===== src/rtl/unsigned_mul_8x8_pkg.sv =====
// Shared constants, row type and row weighting for the 8x8 approximate multiplier.
// Latency: none (types and pure functions only).
// Backpressure: not applicable.
package unsigned_mul_8x8_pkg;

  localparam int ROWS      = 4;
  localparam int T_W       = 9;
  localparam int B_W       = 7;
  localparam int ROW_SHIFT = 2;
  // t + (b << 2) peaks at 511 + 508 = 1019, so one extra bit over t suffices
  localparam int ROW_W     = T_W + 1;

  typedef struct packed {
    logic [T_W-1:0] t;
    logic [B_W-1:0] b;
  } row_t;

  // Unshifted row value: b bits sit ROW_SHIFT places above the matching t bits
  function automatic logic [ROW_W-1:0] row_value(input row_t r);
    return ROW_W'(r.t) + (ROW_W'(r.b) << ROW_SHIFT);
  endfunction

endpackage


===== src/rtl/unsigned_mul_8x8_ha_reduce_if.sv =====
// Row-set input handshake and product output handshake of the reduction stage.
// Latency: none (wiring only).
// Backpressure: in_ready/out_ready carry valid/ready flow control in each direction.
interface unsigned_mul_8x8_ha_reduce_if #(
  parameter int OUT_W = 16
);
  logic             in_valid;
  logic             in_ready;
  logic [8:0]       ha_array_0_t;
  logic [8:0]       ha_array_1_t;
  logic [8:0]       ha_array_2_t;
  logic [8:0]       ha_array_3_t;
  logic [6:0]       ha_array_0_b;
  logic [6:0]       ha_array_1_b;
  logic [6:0]       ha_array_2_b;
  logic [6:0]       ha_array_3_b;
  logic             out_valid;
  logic             out_ready;
  logic [OUT_W-1:0] product;

  // Upstream/downstream environment side
  modport master (
    output in_valid, ha_array_0_t, ha_array_1_t, ha_array_2_t, ha_array_3_t,
           ha_array_0_b, ha_array_1_b, ha_array_2_b, ha_array_3_b, out_ready,
    input  in_ready, out_valid, product
  );

  // Reduction stage side
  modport slave (
    input  in_valid, ha_array_0_t, ha_array_1_t, ha_array_2_t, ha_array_3_t,
           ha_array_0_b, ha_array_1_b, ha_array_2_b, ha_array_3_b, out_ready,
    output in_ready, out_valid, product
  );
endinterface


===== src/rtl/unsigned_mul_8x8_pipe_stage.sv =====
// Generic valid/ready register slice carrying DAT_W bits of payload.
// Latency: 1 cycle.
// Backpressure: in_rdy = !out_vld | out_rdy; a held slice keeps its payload unchanged.
module unsigned_mul_8x8_pipe_stage #(
  parameter int DAT_W = 8
) (
  input  logic             clk,
  input  logic             rst_n,
  input  logic             in_vld,
  output logic             in_rdy,
  input  logic [DAT_W-1:0] in_dat,
  output logic             out_vld,
  input  logic             out_rdy,
  output logic [DAT_W-1:0] out_dat
);

  // Slice may load whenever it is empty or its content leaves this cycle
  assign in_rdy = !out_vld || out_rdy;

  // Valid follows the input on every advance; an advance with no input empties the slice
  always_ff @(posedge clk or negedge rst_n) begin
    if (!rst_n) begin
      out_vld <= 1'b0;
    end else if (in_rdy) begin
      out_vld <= in_vld;
    end
  end

  // Payload only loads on an actual transfer, so bubbles leave the last data in place
  always_ff @(posedge clk or negedge rst_n) begin
    if (!rst_n) begin
      out_dat <= '0;
    end else if (in_rdy && in_vld) begin
      out_dat <= in_dat;
    end
  end

endmodule


===== src/rtl/unsigned_mul_8x8_ha_reduce.sv =====
// Weights and sums the four half-adder rows into the 16-bit approximate product.
// Latency: 2 cycles (pair sums, then final sum); throughput 1 per cycle.
// Backpressure: out_ready stalls stage 2, then stage 1, then in_ready; at most 2 in flight.
module unsigned_mul_8x8_ha_reduce
  import unsigned_mul_8x8_pkg::*;
#(
  parameter int OUT_W  = 16,
  parameter int PAIR_W = 13   // must hold 1019 * 5 = 5095
) (
  input  logic                         clk,
  input  logic                         rst_n,
  unsigned_mul_8x8_ha_reduce_if.slave  bus
);

  row_t               rows [ROWS];
  logic [ROW_W-1:0]   rv   [ROWS];
  logic [PAIR_W-1:0]  pa_nxt;
  logic [PAIR_W-1:0]  pb_nxt;
  logic [2*PAIR_W-1:0] s1_dat;
  logic [PAIR_W-1:0]  s1_pa;
  logic [PAIR_W-1:0]  s1_pb;
  logic               s1_vld;
  logic               s2_rdy;
  logic [OUT_W-1:0]   sum_nxt;

  assign rows[0] = {bus.ha_array_0_t, bus.ha_array_0_b};
  assign rows[1] = {bus.ha_array_1_t, bus.ha_array_1_b};
  assign rows[2] = {bus.ha_array_2_t, bus.ha_array_2_b};
  assign rows[3] = {bus.ha_array_3_t, bus.ha_array_3_b};

  for (genvar i = 0; i < ROWS; i++) begin : g_row
    assign rv[i] = row_value(rows[i]);
  end

  // Adjacent rows differ by ROW_SHIFT in weight; pair B is rows 2/3 relative to row 2
  assign pa_nxt = PAIR_W'(rv[0]) + (PAIR_W'(rv[1]) << ROW_SHIFT);
  assign pb_nxt = PAIR_W'(rv[2]) + (PAIR_W'(rv[3]) << ROW_SHIFT);

  unsigned_mul_8x8_pipe_stage #(
    .DAT_W (2*PAIR_W)
  ) u_s1 (
    .clk     (clk),
    .rst_n   (rst_n),
    .in_vld  (bus.in_valid),
    .in_rdy  (bus.in_ready),
    .in_dat  ({pa_nxt, pb_nxt}),
    .out_vld (s1_vld),
    .out_rdy (s2_rdy),
    .out_dat (s1_dat)
  );

  assign s1_pa = s1_dat[2*PAIR_W-1:PAIR_W];
  assign s1_pb = s1_dat[PAIR_W-1:0];

  // Pair B sits two rows (2*ROW_SHIFT bits) above pair A; computing in OUT_W wraps modulo 2^OUT_W
  assign sum_nxt = OUT_W'(s1_pa) + (OUT_W'(s1_pb) << (2*ROW_SHIFT));

  unsigned_mul_8x8_pipe_stage #(
    .DAT_W (OUT_W)
  ) u_s2 (
    .clk     (clk),
    .rst_n   (rst_n),
    .in_vld  (s1_vld),
    .in_rdy  (s2_rdy),
    .in_dat  (sum_nxt),
    .out_vld (bus.out_valid),
    .out_rdy (bus.out_ready),
    .out_dat (bus.product)
  );

endmodule


===== src/flat_wrapper.sv =====
// flat-port wrapper written by rule: the top's interface ports become plain ports
module unsigned_mul_8x8_ha_reduce_flat import unsigned_mul_8x8_pkg::*;
#(
  parameter int OUT_W  = 16,
  parameter int PAIR_W = 13                               
)
  (clk, rst_n, bus_in_valid, bus_ha_array_0_t, bus_ha_array_1_t, bus_ha_array_2_t, bus_ha_array_3_t, bus_ha_array_0_b, bus_ha_array_1_b, bus_ha_array_2_b, bus_ha_array_3_b, bus_out_ready, bus_in_ready, bus_out_valid, bus_product);
  unsigned_mul_8x8_ha_reduce_if #(.OUT_W(OUT_W)) bus_i ();
  input  logic clk;
  input  logic rst_n;
  input wire logic [$bits(bus_i.in_valid)-1:0] bus_in_valid;
  input wire logic [$bits(bus_i.ha_array_0_t)-1:0] bus_ha_array_0_t;
  input wire logic [$bits(bus_i.ha_array_1_t)-1:0] bus_ha_array_1_t;
  input wire logic [$bits(bus_i.ha_array_2_t)-1:0] bus_ha_array_2_t;
  input wire logic [$bits(bus_i.ha_array_3_t)-1:0] bus_ha_array_3_t;
  input wire logic [$bits(bus_i.ha_array_0_b)-1:0] bus_ha_array_0_b;
  input wire logic [$bits(bus_i.ha_array_1_b)-1:0] bus_ha_array_1_b;
  input wire logic [$bits(bus_i.ha_array_2_b)-1:0] bus_ha_array_2_b;
  input wire logic [$bits(bus_i.ha_array_3_b)-1:0] bus_ha_array_3_b;
  input wire logic [$bits(bus_i.out_ready)-1:0] bus_out_ready;
  output wire logic [$bits(bus_i.in_ready)-1:0] bus_in_ready;
  output wire logic [$bits(bus_i.out_valid)-1:0] bus_out_valid;
  output wire logic [$bits(bus_i.product)-1:0] bus_product;
  assign bus_i.in_valid = bus_in_valid;
  assign bus_i.ha_array_0_t = bus_ha_array_0_t;
  assign bus_i.ha_array_1_t = bus_ha_array_1_t;
  assign bus_i.ha_array_2_t = bus_ha_array_2_t;
  assign bus_i.ha_array_3_t = bus_ha_array_3_t;
  assign bus_i.ha_array_0_b = bus_ha_array_0_b;
  assign bus_i.ha_array_1_b = bus_ha_array_1_b;
  assign bus_i.ha_array_2_b = bus_ha_array_2_b;
  assign bus_i.ha_array_3_b = bus_ha_array_3_b;
  assign bus_i.out_ready = bus_out_ready;
  assign bus_in_ready = bus_i.in_ready;
  assign bus_out_valid = bus_i.out_valid;
  assign bus_product = bus_i.product;
  unsigned_mul_8x8_ha_reduce #(.OUT_W(OUT_W), .PAIR_W(PAIR_W)) u_core (.clk(clk), .rst_n(rst_n), .bus(bus_i));
endmodule

===== config.mk =====
export PLATFORM = asap7
export DESIGN_NAME = unsigned_mul_8x8_ha_reduce_flat
export DESIGN_NICKNAME = d
export VERILOG_FILES = /design/src/rtl/unsigned_mul_8x8_pkg.sv /design/src/rtl/unsigned_mul_8x8_ha_reduce_if.sv /design/src/rtl/unsigned_mul_8x8_pipe_stage.sv /design/src/rtl/unsigned_mul_8x8_ha_reduce.sv /design/src/flat_wrapper.sv
export SDC_FILE = /design/constraint.sdc
export NUM_CORES = 1
export LEC_CHECK = 0
export BUFFER_PORTS_ARGS = -buffer_cell BUFx2_ASAP7_75t_R
export CAP_MARGIN = 20
export CORE_MARGIN = 1
export CORE_UTILIZATION = 32
export CORNER = BC
export CTS_CLUSTER_DIAMETER = 10
export DETAILED_ROUTE_END_ITERATION = 16
export PLACE_DENSITY = 0.54
export SLEW_MARGIN = 20
export SYNTH_ARGS = -nofsm -noshare
export SYNTH_HDL_FRONTEND = slang
export SYNTH_SLANG_ARGS = --single-unit

===== constraint.sdc =====
# times in ps, capacitances in fF
create_clock -name clk -period 850 [get_ports clk]
set_input_delay 85 -clock clk [delete_from_list [all_inputs] [get_ports clk]]
set_output_delay 85 -clock clk [all_outputs]
set_load 0.5 [all_outputs]

==> flow_metrics.py, run 1 <==
metrics = {
    "synth": {
        "ys_ff_latch": 43,
        "syn_inst": 345,
        "yosysTopAreaCellShare": 0.331,
        "netlist_top_cells_area": "DFFASRHQNx1 33%, FAx1 12%, XNOR2x2 10%, MAJx2 6.7%, INVx1 5.5%",
        "synth.avg_cell_area_um2": 0.143,
        "yosys_warnings": 1,
        "synth_top_cell_by_area": "DFFASRHQNx1",
        "syn_area_um2": 49.2,
        "ys_types": 32,
        "ys_seq_area_frac": 0.331,
    },
    "clock_network": {
        "cts_resized": 0,
        "cts_setup_buffers": 0,
        "cts.htree.levels": 2,
        "clock_path_buffers": 2,
        "clk_latency_ps": 42,
        "clk_transition_reported_paths_ps": 18,
        "cts.root.buffer_cell": "BUFx4",
        "numCtsBuffers": 5,
        "cts_tree": "built",
        "cts_hold_buf": 0,
        "cts_sinks": 43,
    },
    "pwr": {
        "power_density_nw_per_um2": 7430,
        "power_leakage_nw": 34.0,
        "ir_worst_vdd_mv": 1.66,
    },
    "sta": {
        "slew_headroom": 0.496,
        "layout_setup_ws_ps": 474,
        "rsz0062_at_grt": "false",
        "worst_pin_slew_ps": 161,
        "finalSetupTns_ps": 0,
        "report.final.slew_viol_count": 0,
        "setup_viol": 0,
        "period_needed_ps": 376,
        "clock.fmax_ghz": 2.66,
        "min_period_over_period": 0.442,
        "fin_worst_skew_ps": 2.21,
        "hold_viol_final": 0,
        "whs_ps": 38.9,
    },
    "place": {
        "portBuffers": 85,
        "dp_hpwl_um": 703,
        "gp_routability_congestion": 0.523,
        "dpl_worst_slack_ps": 428,
    },
    "floorplanning": {
        "core.rowCount": 45,
        "chipHeight_um": 14.4,
        "ios": 86,
        "initial_core_util": 0.327,
        "die_area_um2": 207,
        "die_w_um": 14.4,
        "core_region_area_um2": 150,
    },
    "hold_path": {
        "min_path_type": "register to register",
        "holdPathStages": 1,
        "min-delay-start": "u_core.u_s1.out_dat[25]",
        "whs_endpoint": "u_core.u_s1.out_dat[25]",
    },
    "setup_path": {
        "regToRegStartpoint": "u_core.u_s1.out_dat[17]",
        "cp_cell_sequence": "BUFx2 -> AND2x2 -> INVx1 -> FAx1 -> MAJx2 -> MAJx2 -> INVx1 -> FAx1 -> FAx1 -> MAJx2 -> MAJx2 -> OR2x2 -> XNOR2x1 -> OA21x2",
        "critPathTopFamily": "adder cells",
        "r2r_slack_ps": 503,
        "path_class": "primary input to register",
        "r2r-end": "u_core.u_s2.out_dat[15]",
        "end_kind": "register",
        "cp-start-kind": "primary input",
        "crit_top_cell": "MAJx2",
        "worstPathArrival_ps": 405,
        "cp_num_buf_inv": 3,
        "required_ps": 879,
        "cpPeakStageDelay_ps": 68,
        "path_max_fanout": 3,
        "cp_slowest_cell": "FAx1",
        "r2r_cells": 14,
    },
    "layout": {
        "fillers": 764,
        "final_cell_mix": "86 x BUFx2, 62 x INVx1, 43 x DFFASRHQNx1, 43 x TIEHIx1, 32 x XNOR2x2",
        "final_common_cell": "BUFx2",
        "antenna_cells": 0,
        "synthToLayoutAreaGrowth_pct": 22.4,
        "nets": 567,
        "drive_above_1_share": 0.449,
    },
    "route": {
        "m4_length_um": 55,
        "routed-wl-m3_um": 361,
        "drt-total-wl_um": 823,
        "top_layer_used": "M5",
        "final_antenna_net_count": 0,
        "remaining_drc_errors": 0,
        "wl_m2_um": 353,
        "routedWlPerCell_um": 1.46,
        "drt_iter0_markers": 64,
        "dr.pass1.iters": 4,
        "vias": 3087,
        "avgViaCountPerCell": 5.49,
    },
    "job": {
        "max_cap_violations": 0,
    },
    "global_route": {
        "grt_pass1_vias": 3137,
        "grt_util_all_layers": 0.0507,
        "grt_pass1_wl_um": 1390,
        "grt_max_degree": 44,
        "overflow": 0,
    },
    "run_status": {
        "status": "complete, no violations",
    },
}
flip-flops by register name (all words and copies together), names as in the netlist:
register             flops
u_core.u_s2.out_vld      1
u_core.u_s2.out_dat     16
u_core.u_s1.out_dat     25
u_core.u_s1.out_vld      1
kinds of logic after synthesis:
family,after synthesis,share of synthesized area
buffers and inverters,71,0.0685
and+or+nand+nor,67,0.120
other,1,0.000889
DFF,43,0.331
xor gates and xnor gates,44,0.144
adders and majority gates,53,0.183
AOI/OAI and AO/OA,66,0.152
power by group:
part / internal, mW / switching (mW)
Combinational: 0.155 / 0.108
Sequential: 0.115 / 0.0205
Clock: 0.0261 / 0.0237
Total: 0.295 / 0.152
worst max path at each step:
| stage | startpoint | cells after the start | to | slack [ps] |
|---|---|---|---|---|
| 6_report | bus_ha_array_3_b[0] | 14 | u_core.u_s1.out_dat[11] | 474 |
| 2_1_floorplan | bus_ha_array_3_b[0] | 13 | u_core.u_s1.out_dat[11] | 460 |
| 3_3_place_gp | bus_ha_array_3_b[0] | 14 | u_core.u_s1.out_dat[11] | 435 |
| 3_5_place_dp | bus_ha_array_3_b[0] | 14 | u_core.u_s1.out_dat[11] | 428 |
| 4_1_cts | bus_ha_array_3_b[0] | 14 | u_core.u_s1.out_dat[11] | 472 |
| 5_1_grt | bus_ha_array_3_b[0] | 14 | u_core.u_s1.out_dat[11] | 462 |
cell type report:
cell class	instances	area [um^2]	area share
Clock buffer	8	0.933	0.0155
Inverter	63	2.77	0.0460
Multi-Input combinational cell	230	29.5	0.490
Sequential cell	43	16.3	0.271
Tap cell	90	2.62	0.0436
Tie cell	43	1.88	0.0313
Timing Repair Buffer	85	6.20	0.103
through the flow:
stage	area (um^2)	utilization	power, mW	std cells
final	60.2	0.400	0.447	562
after global routing	60.2	0.400	0.467	562
after CTS	60.2	0.400	0.452	562
after detailed placement	59.2	0.394	0.403	554
after global placement	59.2	0.394	0.401	554
after floorplan	51.0	-	0.362	387
cell usage after synthesis, drive strengths merged:
cell	count
OAI22	1
AOI211	1
AO21	20
AO22	3
OR2	6
AND2	12
OA211	2
FA	28
MAJ	25
TIEHI	1
NOR2	13
OAI21	5
XNOR2	34
OA221	1
AOI21	5
DFFASRHQN	43
XOR2	10
OR3	5
INV	63
NAND2	22
OA22	2
AO221	1
AO31	3
AND3	9
BUF	8
OA21	22
routing by layer:
| layer | vias to the layer above | global-route usage |
|---|---|---|
| M7 | - | 0 |
| M6 | 0 | 0 |
| M5 | 0 | 0.0261 |
| M4 | 45 | 0.0180 |
| M3 | 125 | 0.0912 |
| M2 | 1684 | 0.115 |
| M1 | 1233 | - |
(Power assumes the default switching activity.)
==> inputs of run 2 (changes only) <==
- ABC_AREA: not set -> 1
- clock period: 850 -> 360 ps (I/O delays scaled with it)
==> flow_metrics.py, run 2 <==
metrics = {
    "run_status": {
        "status": "complete, no violations",
    },
    "floorplanning": {
        "die_w_um": 14.7,
        "ios": 86,
        "core.rowCount": 46,
        "die_area_um2": 216,
        "initial_core_util": 0.328,
        "chipHeight_um": 14.7,
        "core_region_area_um2": 157,
    },
    "synth": {
        "synthArstFlopShare": 1.00,
        "syn_area_um2": 51.5,
        "syn_inst": 392,
        "yosysTopAreaCellShare": 0.317,
        "synth.avg_cell_area_um2": 0.131,
        "synth_ff_type": "DFFASRHQNx1",
        "ys_ff_latch": 43,
        "yosysMostFrequentCell": "INVx1",
        "synth_top_cell_by_area": "DFFASRHQNx1",
        "ys_seq_area_frac": 0.317,
        "ys_types": 29,
        "yosys_warnings": 1,
        "netlist_top_cells_area": "DFFASRHQNx1 32%, FAx1 11%, NOR2x1 8.2%, AO21x1 7.3%, XOR2x2 7.2%",
        "synthTopCellsByCount": "82 x INVx1, 48 x NOR2x1, 43 x AO21x1, 43 x DFFASRHQNx1, 28 x FAx1",
    },
    "global_route": {
        "grt_max_degree": 44,
        "gr-usage-m2": 0.119,
        "overflow": 0,
        "grt_pass1_wl_um": 1460,
        "m3_usage": 0.0952,
        "m4_usage": 0.0190,
        "grt_pass1_vias": 3367,
        "top_usage_layer": "M2",
        "grt_util_all_layers": 0.0519,
    },
    "sta": {
        "fin_worst_skew_ps": 3.40,
        "period_needed_ps": 316,
        "rsz0062_at_grt": "false",
        "hold_viol_final": 0,
        "clock.fmax_ghz": 3.16,
        "slew_headroom": 0.550,
        "min_period_over_period": 0.878,
        "worst_pin_slew_ps": 144,
        "finalSetupTns_ps": 0,
        "report.final.slew_viol_count": 0,
        "whs_ps": 4.92,
        "setup_viol": 0,
    },
    "clock_network": {
        "numCtsBuffers": 5,
        "cts.root.buffer_cell": "BUFx4",
        "cts_sinks": 43,
        "cts_setup_buffers": 0,
        "cts_tree": "built",
        "cts.htree.levels": 2,
        "clk_latency_ps": 43,
        "clock_path_buffers": 2,
        "clk_transition_reported_paths_ps": 18,
    },
    "layout": {
        "fin_util": 0.403,
        "final_cell_mix": "86 x BUFx2, 82 x INVx1, 48 x NOR2x1",
        "drive_above_1_share": 0.337,
        "largest-register": "u_core.u_s1.out_dat",
        "final_common_cell": "BUFx2",
        "final_cell_count_no_fill": 618,
        "top_regs": "u_core.u_s1.out_dat: 25 flops, u_core.u_s2.out_dat: 16 flops",
        "nets": 621,
        "synthToLayoutAreaGrowth_pct": 22.7,
        "largest_reg_flops": 25,
        "antenna_cells": 0,
    },
    "route": {
        "routedWlPerCell_um": 1.41,
        "drt_iter0_markers": 41,
        "drt-total-wl_um": 872,
        "avgViaCountPerCell": 5.48,
        "vias": 3387,
        "final_antenna_net_count": 0,
        "remaining_drc_errors": 0,
        "dr.pass1.iters": 3,
    },
    "setup_path": {
        "r2r_slack_ps": 44,
        "path_class": "register to register",
        "cpPeakStageDelay_ps": 52,
        "cp_cell_sequence": "NOR2x1 -> FAx1 -> INVx1 -> OA21x2 -> OA21x2 -> AO21x1 -> AOI22x1 -> MAJx2 -> OAI21x1 -> FAx1 -> INVx1 -> AND3x1 -> XNOR2x2 -> AO21x1",
        "cp_slowest_cell": "DFFASRHQNx1",
        "path_max_fanout": 3,
        "worstPathArrival_ps": 346,
        "end_kind": "register",
        "required_ps": 390,
        "cp-start-kind": "register",
    },
    "hold_path": {
        "min_path_type": "primary input to register",
    },
    "pwr": {
        "power_density_nw_per_um2": 16000,
        "ir_worst_vdd_mv": 3.57,
        "power_leakage_nw": 33.1,
    },
    "place": {
        "dp_hpwl_um": 752,
        "portBuffers": 85,
        "gp_routability_congestion": 0.517,
        "place_inst": 609,
    },
    "job": {
        "max_cap_violations": 0,
    },
}
run 2: cell families after synthesis:
kind of cell	Yosys count	synth area share
AOI/OAI and AO/OA	96	0.196
xor gates and xnor gates	33	0.104
adders and majority gates	33	0.124
buffers and inverters	92	0.0827
DFF	43	0.317
other	1	0.000850
and+or+nand+nor	94	0.177
run 2: path summary, 6_finish.rpt:
| check | endpoint | depth (start not counted) | start |
|---|---|---|---|
| max | u_core.u_s2.out_dat[15] | 14 | u_core.u_s1.out_dat[0] |
| min | u_core.u_s1.out_dat[14] | 2 | bus_ha_array_0_t[1] |
| max reg2reg | u_core.u_s2.out_dat[15] | 14 | u_core.u_s1.out_dat[0] |
| min reg2reg | u_core.u_s1.out_dat[10] | 1 | u_core.u_s1.out_dat[10] |
| max in group asynchronous | u_core.u_s1.out_dat[7] | 1 | rst_n |
| min in group asynchronous | u_core.u_s2.out_dat[6] | 1 | rst_n |
run 2: cell type report:
class                      instances  area (um^2)
fill                             841         93.8
multi-input combinational        256         30.9
sequential                        43         16.3
timing repair buffer              90         6.62
inverter                          86         3.82
tap                               92         2.68
tie                               43         1.88
clock buffer                       7        0.919
clock inverter                     1       0.0729
run 2: routing by layer:
metal	up-vias	wire, um
M6	0	0
M2	1849	364
M4	44	64
M1	1369	-
M7	-	0
M3	125	394
M5	0	48
run 2: critical path: cells and delay by family (launching register included):
| family | cells | cell delay (ps) |
|---|---|---|
| AOI/OAI and AO/OA | 6 | 95 |
| adders and majority gates | 3 | 69 |
| DFF | 1 | 52 |
| and+or+nand+nor | 2 | 35 |
| buffers and inverters | 2 | 29 |
| xor gates and xnor gates | 1 | 22 |
run 2: metrics by stage:
step	setup WS [ps]	power, mW	cell area [um^2]
global placement	5.07	0.894	62.1
global route	30.7	1.06	63.2
detailed placement	2.43	0.898	62.1
floorplan	16.1	0.795	53.3
finish	44.0	1.01	63.2
CTS	41.8	1.02	63.2
run 2: where the power goes:
group | switching [mW] | leakage, nW | internal [mW]
registers | 0.0547 | 5.00 | 0.259
clock network | 0.0594 | 0.810 | 0.0659
logic | 0.262 | 27.2 | 0.310
total | 0.376 | 33.1 | 0.635
run 2: timing repair:
action,CTS,global route
resized for setup,0,0
hold endpoints to repair,1,0
hold buffers,1,0
==> inputs of run 3 (changes only) <==
- CTS_BUF_LIST: not set -> BUFx8_ASAP7_75t_R BUFx16f_ASAP7_75t_R
==> flow_metrics.py, run 3 (synthesis gave the netlist of run 2 again) <==
metrics = {
    "global_route": {
        "m4_usage": 0.0190,
        "gr-usage-m2": 0.118,
        "overflow": 0,
        "grt_pass1_wl_um": 1460,
        "grt_util_all_layers": 0.0516,
        "top_usage_layer": "M2",
        "grt_pass1_vias": 3367,
        "m3_usage": 0.0954,
        "grt_max_degree": 44,
    },
    "sta": {
        "hold_viol_final": 0,
        "rsz0062_at_grt": "false",
        "finalSetupTns_ps": 0,
        "report.final.slew_viol_count": 0,
        "slew_headroom": 0.550,
        "min_period_over_period": 0.887,
        "clock.fmax_ghz": 3.13,
        "worst_pin_slew_ps": 144,
        "fin_worst_skew_ps": 2.61,
        "period_needed_ps": 319,
        "layout_setup_ws_ps": 40.7,
        "setup_viol": 0,
    },
    "clock_network": {
        "cts_resized": 0,
        "cts_tree": "built",
        "cts_sinks": 43,
        "clk_latency_ps": 38,
        "clock_path_buffers": 2,
        "cts_setup_buffers": 0,
        "cts.root.buffer_cell": "BUFx8",
        "cts.htree.levels": 2,
        "cts_hold_buf": 0,
        "numCtsBuffers": 5,
        "clk_transition_reported_paths_ps": 12,
    },
    "setup_path": {
        "crit_top_cell": "FAx1",
        "cp_cell_sequence": "BUFx2 -> INVx1 -> FAx1 -> NOR2x1 -> OA21x2 -> FAx1 -> FAx1 -> OA21x2 -> AO22x1 -> MAJx2 -> AOI21x1 -> XNOR2x2 -> OAI21x1",
        "worstPathArrival_ps": 341,
        "cp_num_buf_inv": 2,
        "path_class": "primary input to register",
        "cp-start-kind": "primary input",
        "required_ps": 382,
        "end_kind": "register",
        "critPathTopFamily": "adder cells",
        "cpPeakStageDelay_ps": 63,
        "path_max_fanout": 3,
        "cp_slowest_cell": "FAx1",
    },
    "route": {
        "drt-total-wl_um": 869,
        "avgViaCountPerCell": 5.49,
        "remaining_drc_errors": 0,
        "routedWlPerCell_um": 1.41,
        "vias": 3387,
        "drt_iter0_markers": 42,
        "final_antenna_net_count": 0,
        "dr.pass1.iters": 3,
    },
    "pwr": {
        "ir_worst_vdd_mv": 3.57,
        "power_leakage_nw": 33.2,
        "power_density_nw_per_um2": 16200,
        "finalPower_mw": 1.03,
    },
    "place": {
        "dp_hpwl_um": 752,
        "dpl_worst_slack_ps": 2.43,
        "dpl_cell_area_um2": 62.1,
        "portBuffers": 85,
        "gp_routability_congestion": 0.517,
    },
    "floorplanning": {
        "core.rowCount": 46,
        "ios": 86,
        "die_area_um2": 216,
        "core_region_area_um2": 157,
        "chipHeight_um": 14.7,
        "initial_core_util": 0.328,
        "die_w_um": 14.7,
    },
    "job": {
        "max_cap_violations": 0,
    },
    "layout": {
        "final_common_cell": "BUFx2",
        "stdcell_area_um2": 63.3,
        "antenna_cells": 0,
        "drive_above_1_share": 0.335,
        "top_regs": "u_core.u_s1.out_dat: 25 flops, u_core.u_s2.out_dat: 16 flops",
        "synthToLayoutAreaGrowth_pct": 22.9,
        "largest_reg_flops": 25,
        "largest-register": "u_core.u_s1.out_dat",
        "final_cell_mix": "85 x BUFx2, 82 x INVx1, 48 x NOR2x1",
        "nets": 620,
    },
    "run_status": {
        "status": "complete, no violations",
    },
    "hold_path": {
        "min_path_type": "primary input to register",
    },
}
[run 3: report_power, final]
group | total, mW | switching [mW] | leakage (nW) | internal (mW)
Clock | 0.139 | 0.0611 | 0.995 | 0.0776
Sequential | 0.315 | 0.0546 | 5.00 | 0.260
Combinational | 0.572 | 0.262 | 27.2 | 0.310
Total | 1.03 | 0.377 | 33.2 | 0.648
[run 3: routing by layer]
layer / wire [um] / vias up
M1: - / 1367
M2: 360 / 1840
M3: 394 / 136
M4: 65 / 44
M5: 48 / 0
M6: 0 / 0
M7: 0 / -
[run 3: through the flow]
stage	hold slack (ps)	utilization	cells
global route	4.22	0.403	617
CTS	4.97	0.403	617
global placement	38.4	0.396	609
detailed placement	39.2	0.396	609
floorplan	19.1	-	434
finish	5.49	0.403	617
[run 3: final timing paths]
path | startpoint | end | slack [ps] | cells after the start
setup / recovery | bus_ha_array_3_t[3] | u_core.u_s1.out_dat[11] | 41 | 13
max in group asynchronous | rst_n | u_core.u_s1.out_dat[7] | 308 | 1
hold / removal | bus_out_ready | u_core.u_s2.out_vld | 5 | 2
hold reg to reg | u_core.u_s1.out_dat[10] | u_core.u_s1.out_dat[10] | 39 | 1
setup reg to reg | u_core.u_s1.out_dat[0] | u_core.u_s2.out_dat[15] | 45 | 14
min in group asynchronous | rst_n | u_core.u_s1.out_dat[1] | 27 | 1
[run 3: cell type report]
type / instances / area [um^2]
clock buffer: 6 / 1.05
clock inverter: 2 / 0.131
fill: 842 / 93.6
inverter: 86 / 3.82
multi-input combinational: 256 / 30.9
sequential: 43 / 16.3
tap: 92 / 2.68
tie: 43 / 1.88
timing repair buffer: 89 / 6.55
